**config.mk**
```make
export PLATFORM = ihp-sg13g2
export DESIGN_NAME = gf_vec_add_ctrl
export DESIGN_NICKNAME = d
export VERILOG_FILES = /design/src/rtl/gf_vec_add_ctrl.sv
export SDC_FILE = /design/constraint.sdc
export NUM_CORES = 1
export LEC_CHECK = 0
export CELL_PAD_IN_SITES_DETAIL_PLACEMENT = 1
export CELL_PAD_IN_SITES_GLOBAL_PLACEMENT = 2
export CORE_ASPECT_RATIO = 2
export CORE_MARGIN = 24
export CORE_UTILIZATION = 35
export DETAILED_ROUTE_END_ITERATION = 8
export DONT_BUFFER_PORTS = 1
export PLACE_DENSITY = 0.64
export SYNTH_ARGS = -nofsm -noshare
export SYNTH_HDL_FRONTEND = slang
export SYNTH_SLANG_ARGS = --single-unit
```
**constraint.sdc**
```tcl
create_clock -name i_clk -period 2.9 [get_ports i_clk]
set_input_delay 0.29 -clock i_clk [delete_from_list [all_inputs] [get_ports i_clk]]
set_output_delay 0.29 -clock i_clk [all_outputs]
set_load 0.02 [all_outputs]
```
**src/rtl/gf_vec_add_ctrl.sv**
```systemverilog
// Element-wise GF(2^WIDTH) vector adder sequencer (C = A xor B) driving a gf_add core.
// Optional runtime length port i_len is enabled by defining GF_VEC_ADD_LEN_EN.

module gf_add #(
  parameter int WIDTH   = 8,
  parameter int REG_IN  = 1,
  parameter int REG_OUT = 1
) (
  input  logic             i_clk,
  input  logic             i_rst,
  input  logic             i_start,
  input  logic [WIDTH-1:0] i_a,
  input  logic [WIDTH-1:0] i_b,
  output logic [WIDTH-1:0] o_c,
  output logic             o_done
);

  logic [WIDTH-1:0] a_q, b_q;
  logic             s_q;

  generate
    if (REG_IN != 0) begin : g_in_reg
      // Data registers are intentionally not reset; only the strobe is.
      always_ff @(posedge i_clk) begin
        a_q <= i_a;
        b_q <= i_b;
      end
      always_ff @(posedge i_clk) begin
        if (i_rst) s_q <= 1'b0;
        else       s_q <= i_start;
      end
    end else begin : g_in_comb
      assign a_q = i_a;
      assign b_q = i_b;
      assign s_q = i_start;
    end

    if (REG_OUT != 0) begin : g_out_reg
      always_ff @(posedge i_clk) begin
        o_c <= a_q ^ b_q;
      end
      always_ff @(posedge i_clk) begin
        if (i_rst) o_done <= 1'b0;
        else       o_done <= s_q;
      end
    end else begin : g_out_comb
      assign o_c    = a_q ^ b_q;
      assign o_done = s_q;
    end
  endgenerate

endmodule

module gf_vec_add_ctrl #(
  parameter int WIDTH  = 8,
  parameter int N_ELEM = 16,
  parameter int ADDR_W = (N_ELEM > 1) ? $clog2(N_ELEM) : 1
) (
  input  logic              i_clk,
  input  logic              i_rst,
  input  logic              i_start,
`ifdef GF_VEC_ADD_LEN_EN
  input  logic [ADDR_W:0]   i_len,
`endif
  output logic              o_busy,
  output logic              o_done,
  output logic              o_ab_en,
  output logic [ADDR_W-1:0] o_ab_addr,
  input  logic [WIDTH-1:0]  i_a_data,
  input  logic [WIDTH-1:0]  i_b_data,
  output logic              o_c_we,
  output logic [ADDR_W-1:0] o_c_addr,
  output logic [WIDTH-1:0]  o_c_data
);

  localparam int LEN_W = ADDR_W + 1;
  localparam logic [LEN_W-1:0] N_L = LEN_W'(N_ELEM);

  typedef enum logic [1:0] {IDLE, RUN, DRAIN, DONE} state_t;

  state_t           state;
  logic [LEN_W-1:0] len_q, len_eff, rd_idx, wr_idx;
  logic [2:0]       vld;
  logic             unused_adder_done;

  always_comb begin
    len_eff = N_L;
`ifdef GF_VEC_ADD_LEN_EN
    if (i_len <= N_L) len_eff = i_len;
`endif
  end

  assign o_c_we = vld[2];

  always_ff @(posedge i_clk) begin
    if (i_rst) begin
      state     <= IDLE;
      len_q     <= '0;
      rd_idx    <= '0;
      wr_idx    <= '0;
      vld       <= '0;
      o_busy    <= 1'b0;
      o_done    <= 1'b0;
      o_ab_en   <= 1'b0;
      o_ab_addr <= '0;
      o_c_addr  <= '0;
    end else begin
      vld <= {vld[1:0], o_ab_en};
      // Address is loaded one cycle ahead so it lines up with the write strobe.
      if (vld[1]) begin
        o_c_addr <= wr_idx[ADDR_W-1:0];
        wr_idx   <= wr_idx + 1'b1;
      end
      case (state)
        IDLE: begin
          if (i_start) begin
            len_q  <= len_eff;
            wr_idx <= '0;
            if (len_eff == '0) begin
              state  <= DONE;
              o_done <= 1'b1;
            end else begin
              state     <= RUN;
              o_busy    <= 1'b1;
              o_ab_en   <= 1'b1;
              o_ab_addr <= '0;
              rd_idx    <= LEN_W'(1);
            end
          end
        end
        RUN: begin
          if (rd_idx == len_q) begin
            o_ab_en <= 1'b0;
            state   <= DRAIN;
          end else begin
            o_ab_addr <= rd_idx[ADDR_W-1:0];
            rd_idx    <= rd_idx + 1'b1;
          end
        end
        DRAIN: begin
          if (wr_idx == len_q) begin
            state  <= DONE;
            o_busy <= 1'b0;
            o_done <= 1'b1;
          end
        end
        DONE: begin
          o_done <= 1'b0;
          state  <= IDLE;
        end
        default: state <= IDLE;
      endcase
    end
  end

  gf_add #(
    .WIDTH  (WIDTH),
    .REG_IN (1),
    .REG_OUT(1)
  ) u_add (
    .i_clk  (i_clk),
    .i_rst  (i_rst),
    .i_start(vld[0]),
    .i_a    (i_a_data),
    .i_b    (i_b_data),
    .o_c    (o_c_data),
    .o_done (unused_adder_done)
  );

endmodule

```
**ihp-sg13g2_excerpts/config.mk**
```make
# From ihp-sg13g2/config.mk (excerpt)
# A value set with ?= is a default, which the design's own settings replace.
export DONT_USE_CELLS += \
sg13g2_lgcp_1 \
sg13g2_sighold \
sg13g2_slgcp_1 \
sg13g2_dfrbp_2
export CORE_MARGIN ?= 17.5
export PLACE_DENSITY ?= 0.65
export MIN_ROUTING_LAYER    ?= Metal2
export MAX_ROUTING_LAYER    ?= Metal5
```
**ihp-sg13g2_excerpts/tech.lef**
```lef
# From ihp-sg13g2/lef/sg13g2_tech.lef (excerpt)
LAYER Metal1
  TYPE ROUTING ;
  DIRECTION HORIZONTAL ;
  PITCH 0.42 ;
  WIDTH 0.16 ;
END Metal1
LAYER Metal2
  TYPE ROUTING ;
  DIRECTION VERTICAL ;
  PITCH 0.48 ;
  WIDTH 0.20 ;
END Metal2
LAYER Metal3
  TYPE ROUTING ;
  DIRECTION HORIZONTAL ;
  PITCH 0.42 ;
  WIDTH 0.20 ;
END Metal3
LAYER Metal4
  TYPE ROUTING ;
  DIRECTION VERTICAL ;
  PITCH 0.48 ;
  WIDTH 0.20 ;
END Metal4
LAYER Metal5
  TYPE ROUTING ;
  DIRECTION HORIZONTAL ;
  PITCH 0.42 ;
  WIDTH 0.20 ;
END Metal5
# From ihp-sg13g2/lef/sg13g2_stdcell.lef (excerpt)
SITE CoreSite
  CLASS CORE ;
  SIZE 0.48 BY 3.78 ;
END CoreSite
```
**ihp-sg13g2_excerpts/setRC.tcl**
```tcl
# From ihp-sg13g2/setRC.tcl (excerpt)
# Resistance in kohm and capacitance in pF, per um of wire. Final timing uses extracted values instead.
set_layer_rc -layer Metal2 -resistance 2.53519E-03 -capacitance 1.69121E-04
set_layer_rc -layer Metal3 -resistance 1.54329E-03 -capacitance 1.82832E-04
set_layer_rc -layer Metal4 -resistance 6.31424E-04 -capacitance 1.66454E-04
set_layer_rc -layer Metal5 -resistance 6.84051E-04 -capacitance 8.57431E-05
set_wire_rc -signal -resistance 2.07259E-03 -capacitance 1.73072E-04
set_wire_rc -clock -resistance 2.48603E-03 -capacitance 1.44812E-04
```
**ihp-sg13g2_excerpts/cells.lib**
```liberty
/* An excerpt, not the whole library; the values are those that the flow read. Cells: for some kinds
   of gate, the type with the most instances after synthesis (run 1). Some cells of the worst setup
   path after synthesis (run 1) are included. Delay tables are given for some arcs of that path, cut
   to the rows and columns near its slews and loads. Further tables are examples, with their first
   few index points only. Everything else is left out. */
/* ihp-sg13g2/lib/sg13g2_stdcell_typ_1p20V_25C.lib */
library (sg13g2_stdcell_typ_1p20V_25C) {
  delay_model : table_lookup;
  capacitive_load_unit (1,pf);
  leakage_power_unit : "1pW";
  time_unit : "1ns";
  voltage_unit : "1V";
  input_threshold_pct_fall : 50;
  input_threshold_pct_rise : 50;
  nom_temperature : 25;
  nom_voltage : 1.2;
  output_threshold_pct_fall : 50;
  output_threshold_pct_rise : 50;
  slew_lower_threshold_pct_fall : 20;
  slew_lower_threshold_pct_rise : 20;
  slew_upper_threshold_pct_fall : 80;
  slew_upper_threshold_pct_rise : 80;
  operating_conditions (sg13g2_stdcell_typ_1p20V_25C) {
    process : 1;
    temperature : 25;
    voltage : 1.2;
  }
  lu_table_template (TIMING_DELAY_7x7ds1) {
    variable_1 : input_net_transition;
    variable_2 : total_output_net_capacitance;
  }
  power_lut_template (passive_POWER_7x1ds1) {
    variable_1 : input_transition_time;
  }
  cell (sg13g2_a21oi_1) {
    area : 9.072;
    cell_leakage_power : 114.477;
    pin (Y) {
      direction : "output";
      function : "!((A1*A2)+B1)";
      timing () {
        related_pin : "A2";
        timing_sense : negative_unate;
        timing_type : combinational;
        cell_rise (TIMING_DELAY_7x7ds1) {
          index_1 ("0.0186, 0.0966, 0.174");
          index_2 ("0.001, 0.0234, 0.039");
          values ( \
            "0.0549455, 0.186451, 0.276798", \
            "0.0831245, 0.219637, 0.310125", \
            "0.100136, 0.247476, 0.338835" \
          );
        }
      }
    }
    pin (A1) {
      direction : "input";
      capacitance : 0.00301392;
    }
    pin (A2) {
      direction : "input";
      capacitance : 0.00304949;
    }
    pin (B1) {
      direction : "input";
      capacitance : 0.00287829;
    }
  }
  cell (sg13g2_dfrbpq_1) {
    area : 48.9888;
    cell_leakage_power : 510.516;
    pin (Q) {
      direction : "output";
      function : "IQ";
      timing () {
        related_pin : "CLK";
        timing_sense : non_unate;
        timing_type : rising_edge;
        cell_fall (TIMING_DELAY_7x7ds1) {
          index_1 ("0.0186, 0.0966");
          index_2 ("0.001, 0.0234, 0.039");
          values ( \
            "0.154285, 0.209118, 0.243731", \
            "0.191894, 0.246853, 0.281603" \
          );
        }
      }
    }
    pin (CLK) {
      direction : "input";
      capacitance : 0.00276968;
      internal_power () {
        rise_power (passive_POWER_7x1ds1) {
          index_1 ("0.0186, 0.0966, 0.174");
          values ( \
            "0.0110468, 0.0106605, 0.0106869" \
          );
        }
      }
    }
    pin (D) {
      direction : "input";
      capacitance : 0.00141962;
    }
    pin (RESET_B) {
      direction : "input";
      capacitance : 0.00508666;
    }
    ff (IQ,IQN) {
      clear : "RESET_B'";
      clocked_on : "CLK";
      next_state : "D";
    }
  }
  cell (sg13g2_nand2_1) {
    area : 7.2576;
    cell_leakage_power : 81.2456;
    pin (Y) {
      direction : "output";
      function : "!(A*B)";
    }
    pin (A) {
      direction : "input";
      capacitance : 0.00288593;
    }
    pin (B) {
      direction : "input";
      capacitance : 0.00297812;
    }
  }
  cell (sg13g2_nand3_1) {
    area : 9.072;
    pin (Y) {
      direction : "output";
      function : "!(A*B*C)";
      timing () {
        related_pin : "C";
        timing_sense : negative_unate;
        timing_type : combinational;
        cell_fall (TIMING_DELAY_7x7ds1) {
          index_1 ("0.174, 0.3294");
          index_2 ("0.001, 0.0234");
          values ( \
            "0.099889, 0.250183", \
            "0.123249, 0.295429" \
          );
        }
      }
    }
    pin (A) {
      direction : "input";
      capacitance : 0.00287977;
    }
    pin (B) {
      direction : "input";
      capacitance : 0.00300949;
    }
    pin (C) {
      direction : "input";
      capacitance : 0.00297917;
    }
  }
  cell (sg13g2_nor2_1) {
    area : 7.2576;
    cell_leakage_power : 82.9235;
    pin (Y) {
      direction : "output";
      function : "!(A+B)";
    }
    pin (A) {
      direction : "input";
      capacitance : 0.00304068;
    }
    pin (B) {
      direction : "input";
      capacitance : 0.00291906;
    }
  }
  cell (sg13g2_o21ai_1) {
    area : 9.072;
    pin (Y) {
      direction : "output";
      function : "!((A1+A2)*B1)";
      timing () {
        related_pin : "A1";
        timing_sense : negative_unate;
        timing_type : combinational;
        cell_rise (TIMING_DELAY_7x7ds1) {
          index_1 ("0.0186, 0.0966, 0.174");
          index_2 ("0.001, 0.0234");
          values ( \
            "0.0668415, 0.223627", \
            "0.0953483, 0.256032", \
            "0.113884, 0.283765" \
          );
        }
      }
    }
    pin (A1) {
      direction : "input";
      capacitance : 0.00337155;
    }
    pin (A2) {
      direction : "input";
      capacitance : 0.0033406;
    }
    pin (B1) {
      direction : "input";
      capacitance : 0.00320963;
    }
  }
  cell (sg13g2_or4_1) {
    area : 14.5152;
    pin (X) {
      direction : "output";
      function : "(A+B+C+D)";
      timing () {
        related_pin : "A";
        timing_sense : positive_unate;
        timing_type : combinational;
        cell_fall (TIMING_DELAY_7x7ds1) {
          index_1 ("0.0186, 0.0966, 0.174");
          index_2 ("0.001, 0.0234");
          values ( \
            "0.186325, 0.273292", \
            "0.21251, 0.299456", \
            "0.231399, 0.318971" \
          );
        }
      }
    }
    pin (A) {
      direction : "input";
      capacitance : 0.00258785;
    }
    pin (B) {
      direction : "input";
      capacitance : 0.00249715;
    }
    pin (C) {
      direction : "input";
      capacitance : 0.00246439;
    }
    pin (D) {
      direction : "input";
      capacitance : 0.00238229;
    }
  }
  cell (sg13g2_xor2_1) {
    area : 14.5152;
    cell_leakage_power : 184.817;
    pin (X) {
      direction : "output";
      function : "(A^B)";
    }
    pin (A) {
      direction : "input";
      capacitance : 0.00574527;
    }
    pin (B) {
      direction : "input";
      capacitance : 0.00513561;
    }
  }
}
```
# Word level (Yosys, flattened, before mapping)
# Cells that the tools add are included.
[totals] out_inout_bits=20 ff_bits=51 word_cells=55 input_bits=19
[classes] n_reduce_logical=10 bitwise_logic=1 n_addsub=2 n_mux=20 n_eq_ne=9
[ops] operator="$mux W5" n=5
[ops] operator="$reduce_and A3 Y1" n=4
[ops] operator="$add A5 B1 Y5 const B" n=2
[ops] operator="$eq A5 B5 Y1" n=2
[ops] operator="$pmux W5 S2" n=1
[ops] operator="$mux W4" n=2
[ops] operator="$ne A2 B2 Y1 const B" n=4
[ops] operator="$pmux W2 S4" n=1
[ops] operator="$pmux W4 S2" n=1
[ops] operator="$xor A8 B8 Y8" n=1
[ops] operator="$mux W2" n=3
[ops] operator="$pmux W1 S2" n=3
[ops] operator="$reduce_bool A2 Y1" n=3
[ops] operator="$eq A2 B2 Y1 const B" n=2
[ops] operator="$mux W1" n=4
[ops] operator="$reduce_and A2 Y1" n=2
[ops] operator="$eq A2 B1 Y1 const B" n=1
[ops] operator="$logic_not A2 Y1" n=1

# Longest topological paths before layout
# Gate-level depths: netlist (run 1).
[logic_depth] word_depth=4 depth_mapped=4 depth_no_buf=4

# Hierarchy
# Synthesis (run 1) repeated with hierarchy kept, for this count alone.
[unflattened] cells_unflattened=169 area_unflattened_um2=3770.3
[by_module_without_submodules] module="gf_vec_add_ctrl" cells_per_inst=132 instances=1 seq_area_each_um2=1322.7 area_per_inst_um2=2355.1
[by_module_without_submodules] module="gf_add" cells_per_inst=37 instances=1 seq_area_each_um2=1273.7 area_per_inst_um2=1415.2

# Worst setup path after synthesis (run 1)
# Ideal clock, no wire load.
[synth_path] kind="reg-to-reg" startpoint="register rd_idx[0]" endpoint="register o_ab_addr[1]" t_arrival_ps=790 stages_incl_launch_ff=5 setup_time_ps=126 t_required_ps=2774 path_slack_ps=1984 synth_period_minus_slack_ps=916 cell_sequence="dfrbpq_1 > or4_1 > o21ai_1 > nand3_1 > a21oi_1"
[synth_between] elab_chain_len=3
[synth_rtl] element="start, declared" line="82" rtl="logic [LEN_W-1:0] len_q, len_eff, rd_idx, wr_idx;"
[synth_rtl] element="start signal, assigned" line="137" rtl="rd_idx <= rd_idx + 1'b1;"
[synth_rtl] element="$eq A5 B5 Y1" line="132" rtl="if (rd_idx == len_q) begin"
[synth_rtl] element="$ne A2 B2 Y1 (no line)"
[synth_rtl] element="$reduce_and A3 Y1 (no line)"
[synth_rtl] element="end signal, assigned" line="136" rtl="o_ab_addr <= rd_idx[ADDR_W-1:0];"
[synth_rtl] element="end, declared" line="68" rtl="output logic [ADDR_W-1:0] o_ab_addr,"
# No other way between the ends.
# A chain may end at the register's enable or synchronous reset.

# Worst setup path after layout (run 1)
# Same ends and word-level chain as after synthesis.

# Use of the excerpt's cells after synthesis (run 1)
[synth_cells_by_type] lib_cell="dfrbpq_1" n=51 total_area_um2=2498.4
[synth_cells_by_type] lib_cell="a21oi_1" n=16 total_area_um2=145.2
[synth_cells_by_type] lib_cell="nand2_1" n=13 total_area_um2=94.3
[synth_cells_by_type] lib_cell="xor2_1" n=11 total_area_um2=159.7
[synth_cells_by_type] lib_cell="nor2_1" n=11 total_area_um2=79.8
[synth_cells_by_type] lib_cell="nand3_1" n=7 total_area_um2=63.5
[synth_cells_by_type] lib_cell="o21ai_1" n=4 total_area_um2=36.3
[synth_cells_by_type] lib_cell="or4_1" n=2 total_area_um2=29.0
[synth_cells_by_type] lib_cell="other types (14)" n=35 total_area_um2=353.8
[synth_cells_by_type] lib_cell="all cells" n=150 total_area_um2=3460.0

# Worst setup path after synthesis (run 1), arc by arc
# Ideal clock, no wire load.
[synth_launch] kind="reg-to-reg" launch_clk_at_ns=0.0000
[synth_path_arcs] lib_cell="dfrbpq_1" arc="CLK->Q" edges="rise->fall" input_transition_ns=0.0000 fanout=5 output_load_pF=0.0141 arc_delay_ns=0.1773 t_out_ns=0.1773
[synth_path_arcs] lib_cell="or4_1" arc="A->X" edges="fall->fall" input_transition_ns=0.0519 fanout=2 output_load_pF=0.0057 arc_delay_ns=0.2157 t_out_ns=0.3930
[synth_path_arcs] lib_cell="o21ai_1" arc="A1->Y" edges="fall->rise" input_transition_ns=0.0507 fanout=6 output_load_pF=0.0184 arc_delay_ns=0.2019 t_out_ns=0.5950
[synth_path_arcs] lib_cell="nand3_1" arc="C->Y" edges="rise->fall" input_transition_ns=0.2160 fanout=1 output_load_pF=0.0030 arc_delay_ns=0.1202 t_out_ns=0.7151
[synth_path_arcs] lib_cell="a21oi_1" arc="A2->Y" edges="fall->rise" input_transition_ns=0.0666 fanout=1 output_load_pF=0.0014 arc_delay_ns=0.0748 t_out_ns=0.7899
[synth_path_end] t_arrival_ns=0.7899 t_required_ns=2.7738 path_slack_ns=1.9839

==> flow_summary_export.csv, run 1 <==
group,metric,value,unit
power_and_ir_drop,internal_power,0.00112,W
global_routing,grt_pass1_wl,8500,um
yosys,yosys.area.top_type,"dfrbpq_1",
yosys,ys_types,22,
detailed_routing,ant_nets,0,
detailed_routing,viasPerCell,4.92,
timing,drv_fanout,0,
place,dp_hpwl,4450,um
worst_hold_path,worstHoldStart,"i_a_data[6]",
die,core_area,9540,sq um
yosys,synthTopCellsByArea,"dfrbpq_1 (72%), xor2_1 (4.6%), a21oi_1 (4.2%)",
detailed_routing,vias,1044,
die,initial_core_util,36.3,%
timing,drv_slew,0,
yosys,synthCells,150,
yosys,seq_area_frac_synth,72.2,%
finish,nets,228,
die,nWellTaps,0,
timing,min_period_over_period,37.8,%
global_routing,grt_overflow,0,
setup_path,worstSetupEndpointType,"flop",
status,status,"complete, no violations",
finish,drive_above_1_share,4.25,%
setup_path,cp-startpoint,"rd_idx[0]",
yosys,netlist_area,3460,sq um
power_and_ir_drop,pwr-share-seq,75.8,%
timing,hold_viol,0,
worst_hold_path,min_path_type,"in -> reg",
clock_network,htree_levels,3,
global_routing,grt_pass1_vias,1131,
power_and_ir_drop,power_leakage,344,nW
setup_path,r2r_start,"rd_idx[0]",
timing,slew-limit-headroom,86.9,%
power_and_ir_drop,p_clk_share,20.3,%
detailed_routing,finalWirelength,5600,um
setup_path,cp.required,3.01,ns
timing,max_freq,0.912,GHz
die,die_width,118,um
finish,final_area,3970,sq um
finish,syn2layout_area_growth,14.6,%
timing,whs,0.0787,ns
setup_path,critPathMaxFanout,6,
setup_path,critical_path_class,"reg -> reg",
clock_network,cts-root-buf,"buf_4",
timing,grt_setup_unrepaired,"no",
finish,fillers,648,
finish,diodes,0,
timing,period_minus_slack,1.10,ns
global_routing,grt_antenna_before_repair,0,
power_and_ir_drop,combPwrFrac,3.9,%
finish,fin_util,41.6,%
flow_run,max_cap_viol_count,0,
global_routing,grt_max_degree,25,
die,ioPinCount,39,
die,die_area,22300,sq um
clock_network,clk_pin_slew_worst_paths,0.05,ns
place,dpl_cell_area,3810,sq um
detailed_routing,avgRoutedWirePerCell,26.4,um
clock_network,clkLatencyLatePin,0.24,ns
global_routing,grt.total_usage,3.76,%
timing,finalSetupViolCount,0,
detailed_routing,remaining_drc_errors,0,
yosys,synth-seq-cells,51,
timing,fin_skew,0.00685,ns
timing,tightest_slew,0.329,ns
clock_network,cts_tree,"built",
clock_network,postCtsHoldBufs,0,
power_and_ir_drop,ir_worst_vdd,0.00245,V
clock_network,cts_buffer_depth,2,
yosys,ys_warn_count,1,
timing,fin_tns_setup,0,ns
detailed_routing,drt-pass1-iter-count,4,
place,place.gp.congestion,0.481,
clock_network,numClockSinks,51,
die,row_count,36,
place,portBuffers,0,
power_and_ir_drop,p_per_area,336,nW/um^2
clock_network,cts_setup_buffers,0,
die,die_y,189,um
clock_network,ctsResizeCount,0,
power_and_ir_drop,swShare,15.8,%
clock_network,cts_made_buffers,9,
power_and_ir_drop,p_switching,0.000211,W
detailed_routing,drt_iter0_markers,72,
place,dpl.cell_count,198,
yosys,syn_avg_cell_area,23.1,sq um
finish,fin_cells,212,
yosys,synth_top_area_share,72.2,%
setup_path,start_kind,"flop",
setup_path,arrival,1.21,ns
-- layout by cell type (no fill, tap or decap), drive strengths merged --
cell,count
dfrbpq,51
nand3,7
nand2b,6
buf,11
xor2,11
or2,1
nand4,2
nor4,1
nor2b,5
a22oi,1
nand2,13
mux2,2
o21ai,4
or4,2
xnor2,4
a21oi,16
inv,9
nor2,11
tiehi,51
a221oi,1
and2,1
nand3b,2
-- Yosys cell counts (all sizes together) --
cell,count
nor4,1
a221oi,1
nand4,2
tiehi,1
dfrbpq,51
mux2,2
nand2,13
a21oi,16
nand3b,2
or2,1
inv,4
nor2,11
and2,1
xor2,11
nand3,7
xnor2,4
o21ai,4
buf,4
nor2b,5
nand2b,6
or4,2
a22oi,1
-- layer usage --
metal,vias to the layer above,wire [um],global-route usage (%)
Metal1,610,-,-
Metal2,430,3740,11.5
Metal3,4,1840,4.38
Metal4,0,11,0
Metal5,-,0,0
-- power by group through the flow --
stage          combinational [W]  clock (W)  sequential, W
2_1_floorplan          0.0000439          0        0.00102
3_3_place_gp           0.0000507          0        0.00102
3_5_place_dp           0.0000519          0        0.00103
4_1_cts                0.0000522   0.000288        0.00101
5_1_grt                0.0000600   0.000315        0.00101
6_report               0.0000523   0.000271        0.00101
-- registers in the layout, indices dropped and copies added (netlist names) --
name	flops
u_add.b_q	8
len_q	1
o_done	1
state	2
u_add.o_c	8
rd_idx	5
o_ab_en	1
u_add.a_q	8
o_ab_addr	4
o_c_addr	4
o_busy	1
vld	3
wr_idx	5
-- worst max-delay path, cell delays in order, from the launching register on --
cell and delay (ns):
dfrbpq_1 0.21, or4_1 0.23, o21ai_1 0.29, nand3_1 0.14, a21oi_1 0.09
-- cell families after synthesis --
logic type	Yosys count	synth area share, %
DFF	51	72.2
buffers and inverters	8	1.47
and+or+nand+nor	51	12.8
xor gates and xnor gates	15	6.29
AOI/OAI and AO/OA	22	5.98
muxes	2	1.05
other	1	0.210
-- metrics by stage --
step / total power, W / setup slack (ns)
finish: 0.00133 / 1.80
global route: 0.00139 / 1.68
CTS: 0.00135 / 1.79
detailed placement: 0.00108 / 1.81
global placement: 0.00107 / 1.87
floorplan: 0.00106 / 1.98
-- final cells by class --
| type | count | area [sq um] | share of cell area (%) |
|---|---|---|---|
| flip-flops and latches | 51 | 2500 | 63.0 |
| multi-input cells | 90 | 904 | 22.8 |
| inverters | 4 | 21.8 | 0.549 |
| repair buffers | 2 | 14.5 | 0.366 |
| tie cells | 51 | 370 | 9.33 |
| clock inverters | 5 | 27.2 | 0.686 |
| clock buffers | 9 | 131 | 3.29 |
-- path summary, 6_finish.rpt --
| check | depth (start not counted) | to | slack [ns] |
|---|---|---|---|
| worst max-delay path | 4 | o_ab_addr[1] | 1.80 |
| worst min-delay path | 0 | u_add.a_q[6] | 0.08 |
| worst max register to register | 4 | o_ab_addr[1] | 1.80 |
| worst min register to register | 1 | u_add.o_c[5] | 0.25 |
(Power assumes the default switching activity.)
==> run 2, diff against run 1 <==
==> constraint.sdc (replaced) <==
create_clock -name i_clk -period 1.1 [get_ports i_clk]
set_input_delay 0.11 -clock i_clk [delete_from_list [all_inputs] [get_ports i_clk]]
set_output_delay 0.11 -clock i_clk [all_outputs]
set_load 0.02 [all_outputs]
==> flow_summary_export.csv, run 2 (synthesis results as in run 1) <==
group,metric,value,unit
status,status,"complete, no violations",
timing,min_period_over_period,90.9,%
detailed_routing,remaining_drc_errors,0,
finish,diodes,0,
worst_hold_path,min_path_type,"in -> reg",
global_routing,metal3_usage,4.71,%
global_routing,grt_util_metal4,0,%
die,initial_core_util,36.3,%
clock_network,cts_buffer_depth,2,
power_and_ir_drop,power_leakage,324,nW
global_routing,grt_pass1_wl,9250,um
setup_path,worstSetupEndpointType,"flop",
clock_network,cts-root-buf,"buf_4",
timing,slew-limit-headroom,92.1,%
die,core_area,9540,sq um
setup_path,cp-endpoint,"o_ab_addr[2]",
clock_network,htree_levels,3,
detailed_routing,viasPerCell,4.73,
clock_network,clkLatencyLatePin,0.23,ns
global_routing,grt_antenna_before_repair,0,
power_and_ir_drop,ir_worst_vdd,0.00467,V
setup_path,cp-startpoint,"rd_idx[1]",
die,ioPinCount,39,
finish,fillers,635,
detailed_routing,vias,1134,
finish,reg_top3,"u_add.a_q (8), u_add.b_q (8), u_add.o_c (8)",
timing,drv_slew,0,
detailed_routing,ant_nets,0,
setup_path,arrival,1.11,ns
setup_path,critPathTopFamily,"simple AND/OR/NAND/NOR gates",
setup_path,critical_path_class,"reg -> reg",
finish,nets,256,
setup_path,r2r_cells,5,
clock_network,cts_made_buffers,9,
timing,tightest_slew,0.198,ns
flow_run,max_cap_viol_count,0,
clock_network,clk_pin_slew_worst_paths,0.05,ns
setup_path,cp.buffers_inverters,1,
power_and_ir_drop,p_per_area,819,nW/um^2
die,die_width,118,um
setup_path,rrSetupSlack,0.1,ns
place,portBuffers,0,
clock_network,cts_tree,"built",
die,nWellTaps,0,
finish,drive_above_1_share,5.83,%
timing,max_freq,1.00,GHz
setup_path,start_kind,"flop",
die,row_count,36,
setup_path,crit_slowest_cell,"or4_1",
setup_path,cp.required,1.21,ns
global_routing,busiest_layer,"Metal2",
timing,hold_viol,0,
setup_path,crit_chain,"or4_1 > o21ai_1 > buf_2 > nand3_1 > a21oi_1",
global_routing,grt_pass1_vias,1238,
global_routing,grt_overflow,0,
setup_path,r2r-end,"o_ab_addr[2]",
timing,fin_tns_setup,0,ns
finish,final_cell_mix,"dfrbpq_1 (51), tiehi (51), dlygate4sd3_1 (18)",
setup_path,cp.depth,5,
global_routing,grt_max_degree,21,
detailed_routing,finalWirelength,6190,um
setup_path,cp_slowest_stage_delay,0.23,ns
die,die_area,22300,sq um
die,die_y,189,um
detailed_routing,avgRoutedWirePerCell,25.8,um
finish,syn2layout_area_growth,26.0,%
global_routing,metal2_usage,12.6,%
detailed_routing,drt_iter0_markers,63,
timing,grt_setup_unrepaired,"no",
detailed_routing,drt-pass1-iter-count,4,
setup_path,r2r_start,"rd_idx[1]",
timing,period_minus_slack,1.00,ns
timing,whs,0.0456,ns
timing,drv_fanout,0,
global_routing,grt.total_usage,4.09,%
place,place.gp.congestion,0.480,
setup_path,critPathMaxFanout,5,
clock_network,numClockSinks,51,
timing,fin_skew,0.00326,ns
timing,finalSetupViolCount,0,
place,dp_hpwl,4630,um
run 2: cell types whose count changed in the layout (fill, tap and decap cells not counted), sizes merged:
cell,previous run,this run
buf,11,21
dlygate4sd3,0,18
run 2: how the worst min path moves through the flow:
stage | startpoint | end | slack (ns) | depth (start not counted)
final | i_rst | rd_idx[4] | 0.05 | 2
after global routing | i_rst | rd_idx[4] | 0.01 | 2
after CTS | i_rst | o_ab_addr[0] | 0.01 | 1
after detailed placement | i_a_data[0] | u_add.a_q[0] | 0.14 | 0
after global placement | i_a_data[7] | u_add.a_q[7] | 0.14 | 0
after floorplan | i_a_data[0] | u_add.a_q[0] | 0.14 | 0
run 2: metrics by stage:
stage / power [W] / area [sq um] / utilization (%) / setup slack, ns / cells
CTS: 0.00360 / 4300 / 45.1 / 0.0912 / 236
global route: 0.00372 / 4360 / 45.7 / 0.0218 / 240
floorplan: 0.00279 / 3820 / - / 0.184 / 200
detailed placement: 0.00285 / 3840 / 40.2 / 0.00503 / 202
global placement: 0.00284 / 3840 / 40.2 / 0.0357 / 202
finish: 0.00357 / 4360 / 45.7 / 0.0996 / 240
run 2: metal layers:
metal / part of all wire [%] / vias up / wire length [um]
Metal5: 0 / - / 0
Metal4: 1.1 / 0 / 68
Metal3: 31 / 6 / 1930
Metal2: 68 / 463 / 4190
Metal1: - / 665 / -
run 2: layout make-up:
| type | instances | area [sq um] | area share, % |
|---|---|---|---|
| inverter | 4 | 21.8 | 0.499 |
| timing repair buffer | 30 | 392 | 8.99 |
| sequential | 51 | 2500 | 57.3 |
| clock buffer | 9 | 131 | 3.00 |
| multi-input combinational | 90 | 920 | 21.1 |
| tie | 51 | 370 | 8.49 |
| clock inverter | 5 | 27.2 | 0.624 |
run 2: timing repair:
item / 4_1_cts / 5_1_grt
endpoints found under the hold margin: 36 / 1
setup endpoints to repair: 2 / 3
pin swaps: 2 / 0
setup buffers: 3 / 0
hold buffers: 17 / 1
resized for setup: 0 / 3
run 2: power breakdown:
part           total [W]  internal, W  switching [W]
Clock           0.000698     0.000315       0.000383
Sequential       0.00267      0.00259      0.0000733
Combinational   0.000208     0.000104       0.000104
Total            0.00357      0.00301       0.000560
==> run 3, diff against run 2 <==
--- a/config.mk
+++ b/config.mk
@@ -7,7 +7,6 @@
 export LEC_CHECK = 0
 export CELL_PAD_IN_SITES_DETAIL_PLACEMENT = 1
 export CELL_PAD_IN_SITES_GLOBAL_PLACEMENT = 2
-export CORE_ASPECT_RATIO = 2
 export CORE_MARGIN = 24
 export CORE_UTILIZATION = 35
 export DETAILED_ROUTE_END_ITERATION = 8
==> flow_summary_export.csv, run 3 (synthesis results as in run 1) <==
group,metric,value,unit
detailed_routing,wl_metal3,2490,um
die,ioPinCount,39,
timing,finalSetupViolCount,0,
finish,reg_top3,"u_add.a_q (8), u_add.b_q (8), u_add.o_c (8)",
worst_hold_path,worstHoldStart,"i_rst",
setup_path,critPathTopFamily,"simple AND/OR/NAND/NOR gates",
worst_hold_path,min_path_type,"in -> reg",
setup_path,cp.buffers_inverters,1,
finish,syn2layout_area_growth,24.7,%
timing,whs,0.0357,ns
detailed_routing,route.metal4.wl,70,um
setup_path,cp_slowest_stage_delay,0.23,ns
place,dpl_cell_area,3840,sq um
clock_network,numClockSinks,51,
setup_path,arrival,1.11,ns
timing,min_period_over_period,91.7,%
global_routing,grt_pass1_vias,1280,
die,nWellTaps,0,
timing,fin_skew,0.00377,ns
place,dpl.cell_count,203,
setup_path,r2r_start,"rd_idx[0]",
clock_network,clkLatencyLatePin,0.23,ns
flow_run,max_cap_viol_count,0,
setup_path,start_kind,"flop",
setup_path,crit_chain,"or4_1 > o21ai_1 > buf_2 > nand3_1 > a21oi_1",
timing,period_minus_slack,1.01,ns
detailed_routing,ant_nets,0,
global_routing,grt_max_degree,22,
detailed_routing,metal2_length,3340,um
place,portBuffers,0,
finish,diodes,0,
timing,slew-limit-headroom,92.4,%
power_and_ir_drop,p_per_area,827,nW/um^2
finish,final_cell_mix,"dfrbpq_1 (51), tiehi (51), dlygate4sd3_1 (17)",
die,die_width,147,um
die,core_area,9390,sq um
die,die_area,21700,sq um
clock_network,clk_pin_slew_worst_paths,0.05,ns
detailed_routing,vias,1175,
timing,grt_setup_unrepaired,"no",
setup_path,worstSetupEndpointType,"flop",
timing,hold_viol,0,
global_routing,grt_pass1_wl,9010,um
timing,drv_slew,0,
die,initial_core_util,36.9,%
timing,drv_fanout,0,
timing,fin_tns_setup,0,ns
global_routing,grt_antenna_before_repair,0,
detailed_routing,avgRoutedWirePerCell,24.8,um
detailed_routing,drt-pass1-iter-count,4,
finish,fin_cells,238,
finish,final_area,4310,sq um
die,row_count,25,
setup_path,critPathMaxFanout,5,
detailed_routing,viasPerCell,4.94,
clock_network,htree_levels,3,
detailed_routing,remaining_drc_errors,0,
status,status,"complete, no violations",
clock_network,cts-root-buf,"buf_4",
timing,max_freq,0.992,GHz
clock_network,cts_tree,"built",
clock_network,cts_buffer_depth,2,
setup_path,critical_path_class,"reg -> reg",
power_and_ir_drop,power_leakage,319,nW
power_and_ir_drop,ir_worst_vdd,0.00380,V
finish,nets,254,
global_routing,grt.total_usage,3.92,%
timing,tightest_slew,0.191,ns
setup_path,cp.required,1.21,ns
clock_network,cts_made_buffers,9,
global_routing,grt_overflow,0,
detailed_routing,finalWirelength,5900,um
place,dp_hpwl,4210,um
finish,drive_above_1_share,4.62,%
setup_path,crit_slowest_cell,"or4_1",
die,die_y,147,um
place,place.gp.congestion,0.529,
detailed_routing,drt_iter0_markers,49,
setup_path,cp-startpoint,"rd_idx[0]",
==> run 3: cell types whose count changed in the layout (fill, tap and decap cells not counted) <==
cell | previous run | this run
buf_1 | 9 | 10
buf_2 | 2 | 1
buf_4 | 10 | 9
dlygate4sd3_1 | 18 | 17
nand2b_1 | 5 | 6
nand2b_2 | 1 | 0
nor2_1 | 11 | 10
nor2_2 | 0 | 1
nor4_1 | 0 | 1
nor4_2 | 1 | 0
==> run 3: through the flow <==
stage | setup WS (ns) | utilization, % | total power, W
global route | 0.0144 | 46.0 | 0.00370
global placement | 0.0903 | 40.9 | 0.00284
detailed placement | 0.0505 | 40.9 | 0.00284
CTS | 0.00601 | 45.6 | 0.00359
floorplan | 0.184 | - | 0.00279
finish | 0.0918 | 46.0 | 0.00357
==> run 3: final timing paths <==
check	end	slack [ns]	cells after the start
hold / removal	rd_idx[4]	0.04	2
setup reg to reg	o_ab_addr[2]	0.09	5
setup / recovery	o_ab_addr[2]	0.09	5
hold reg to reg	u_add.o_c[4]	0.26	1
==> run 3: final cells by class <==
cell class / instances / area [sq um]
fill: 610 / 5070
timing repair buffer: 28 / 359
inverter: 4 / 21.8
tie: 51 / 370
clock buffer: 9 / 131
multi-input combinational: 90 / 907
sequential: 51 / 2500
clock inverter: 5 / 27.2
==> run 3: where the power goes <==
| group | switching, W | internal, W |
|---|---|---|
| combinational | 0.000102 | 0.0000963 |
| sequential | 0.0000713 | 0.00259 |
| clock | 0.000393 | 0.000315 |
==> run 3: metal layers <==
metal	global-route usage (%)	part of all wire, %
Metal2	10.0	57
Metal3	6.02	42
Metal4	0.106	1.2
Metal5	0	0
==> run 3: repair_timing <==
| item | 4_1_cts | 5_1_grt |
|---|---|---|
| endpoints found under the setup margin | 0 | 6 |
| gates resized for setup | 0 | 1 |
| hold endpoints to repair | 37 | 0 |
| hold buffers | 17 | 0 |
| setup buffers | 0 | 1 |
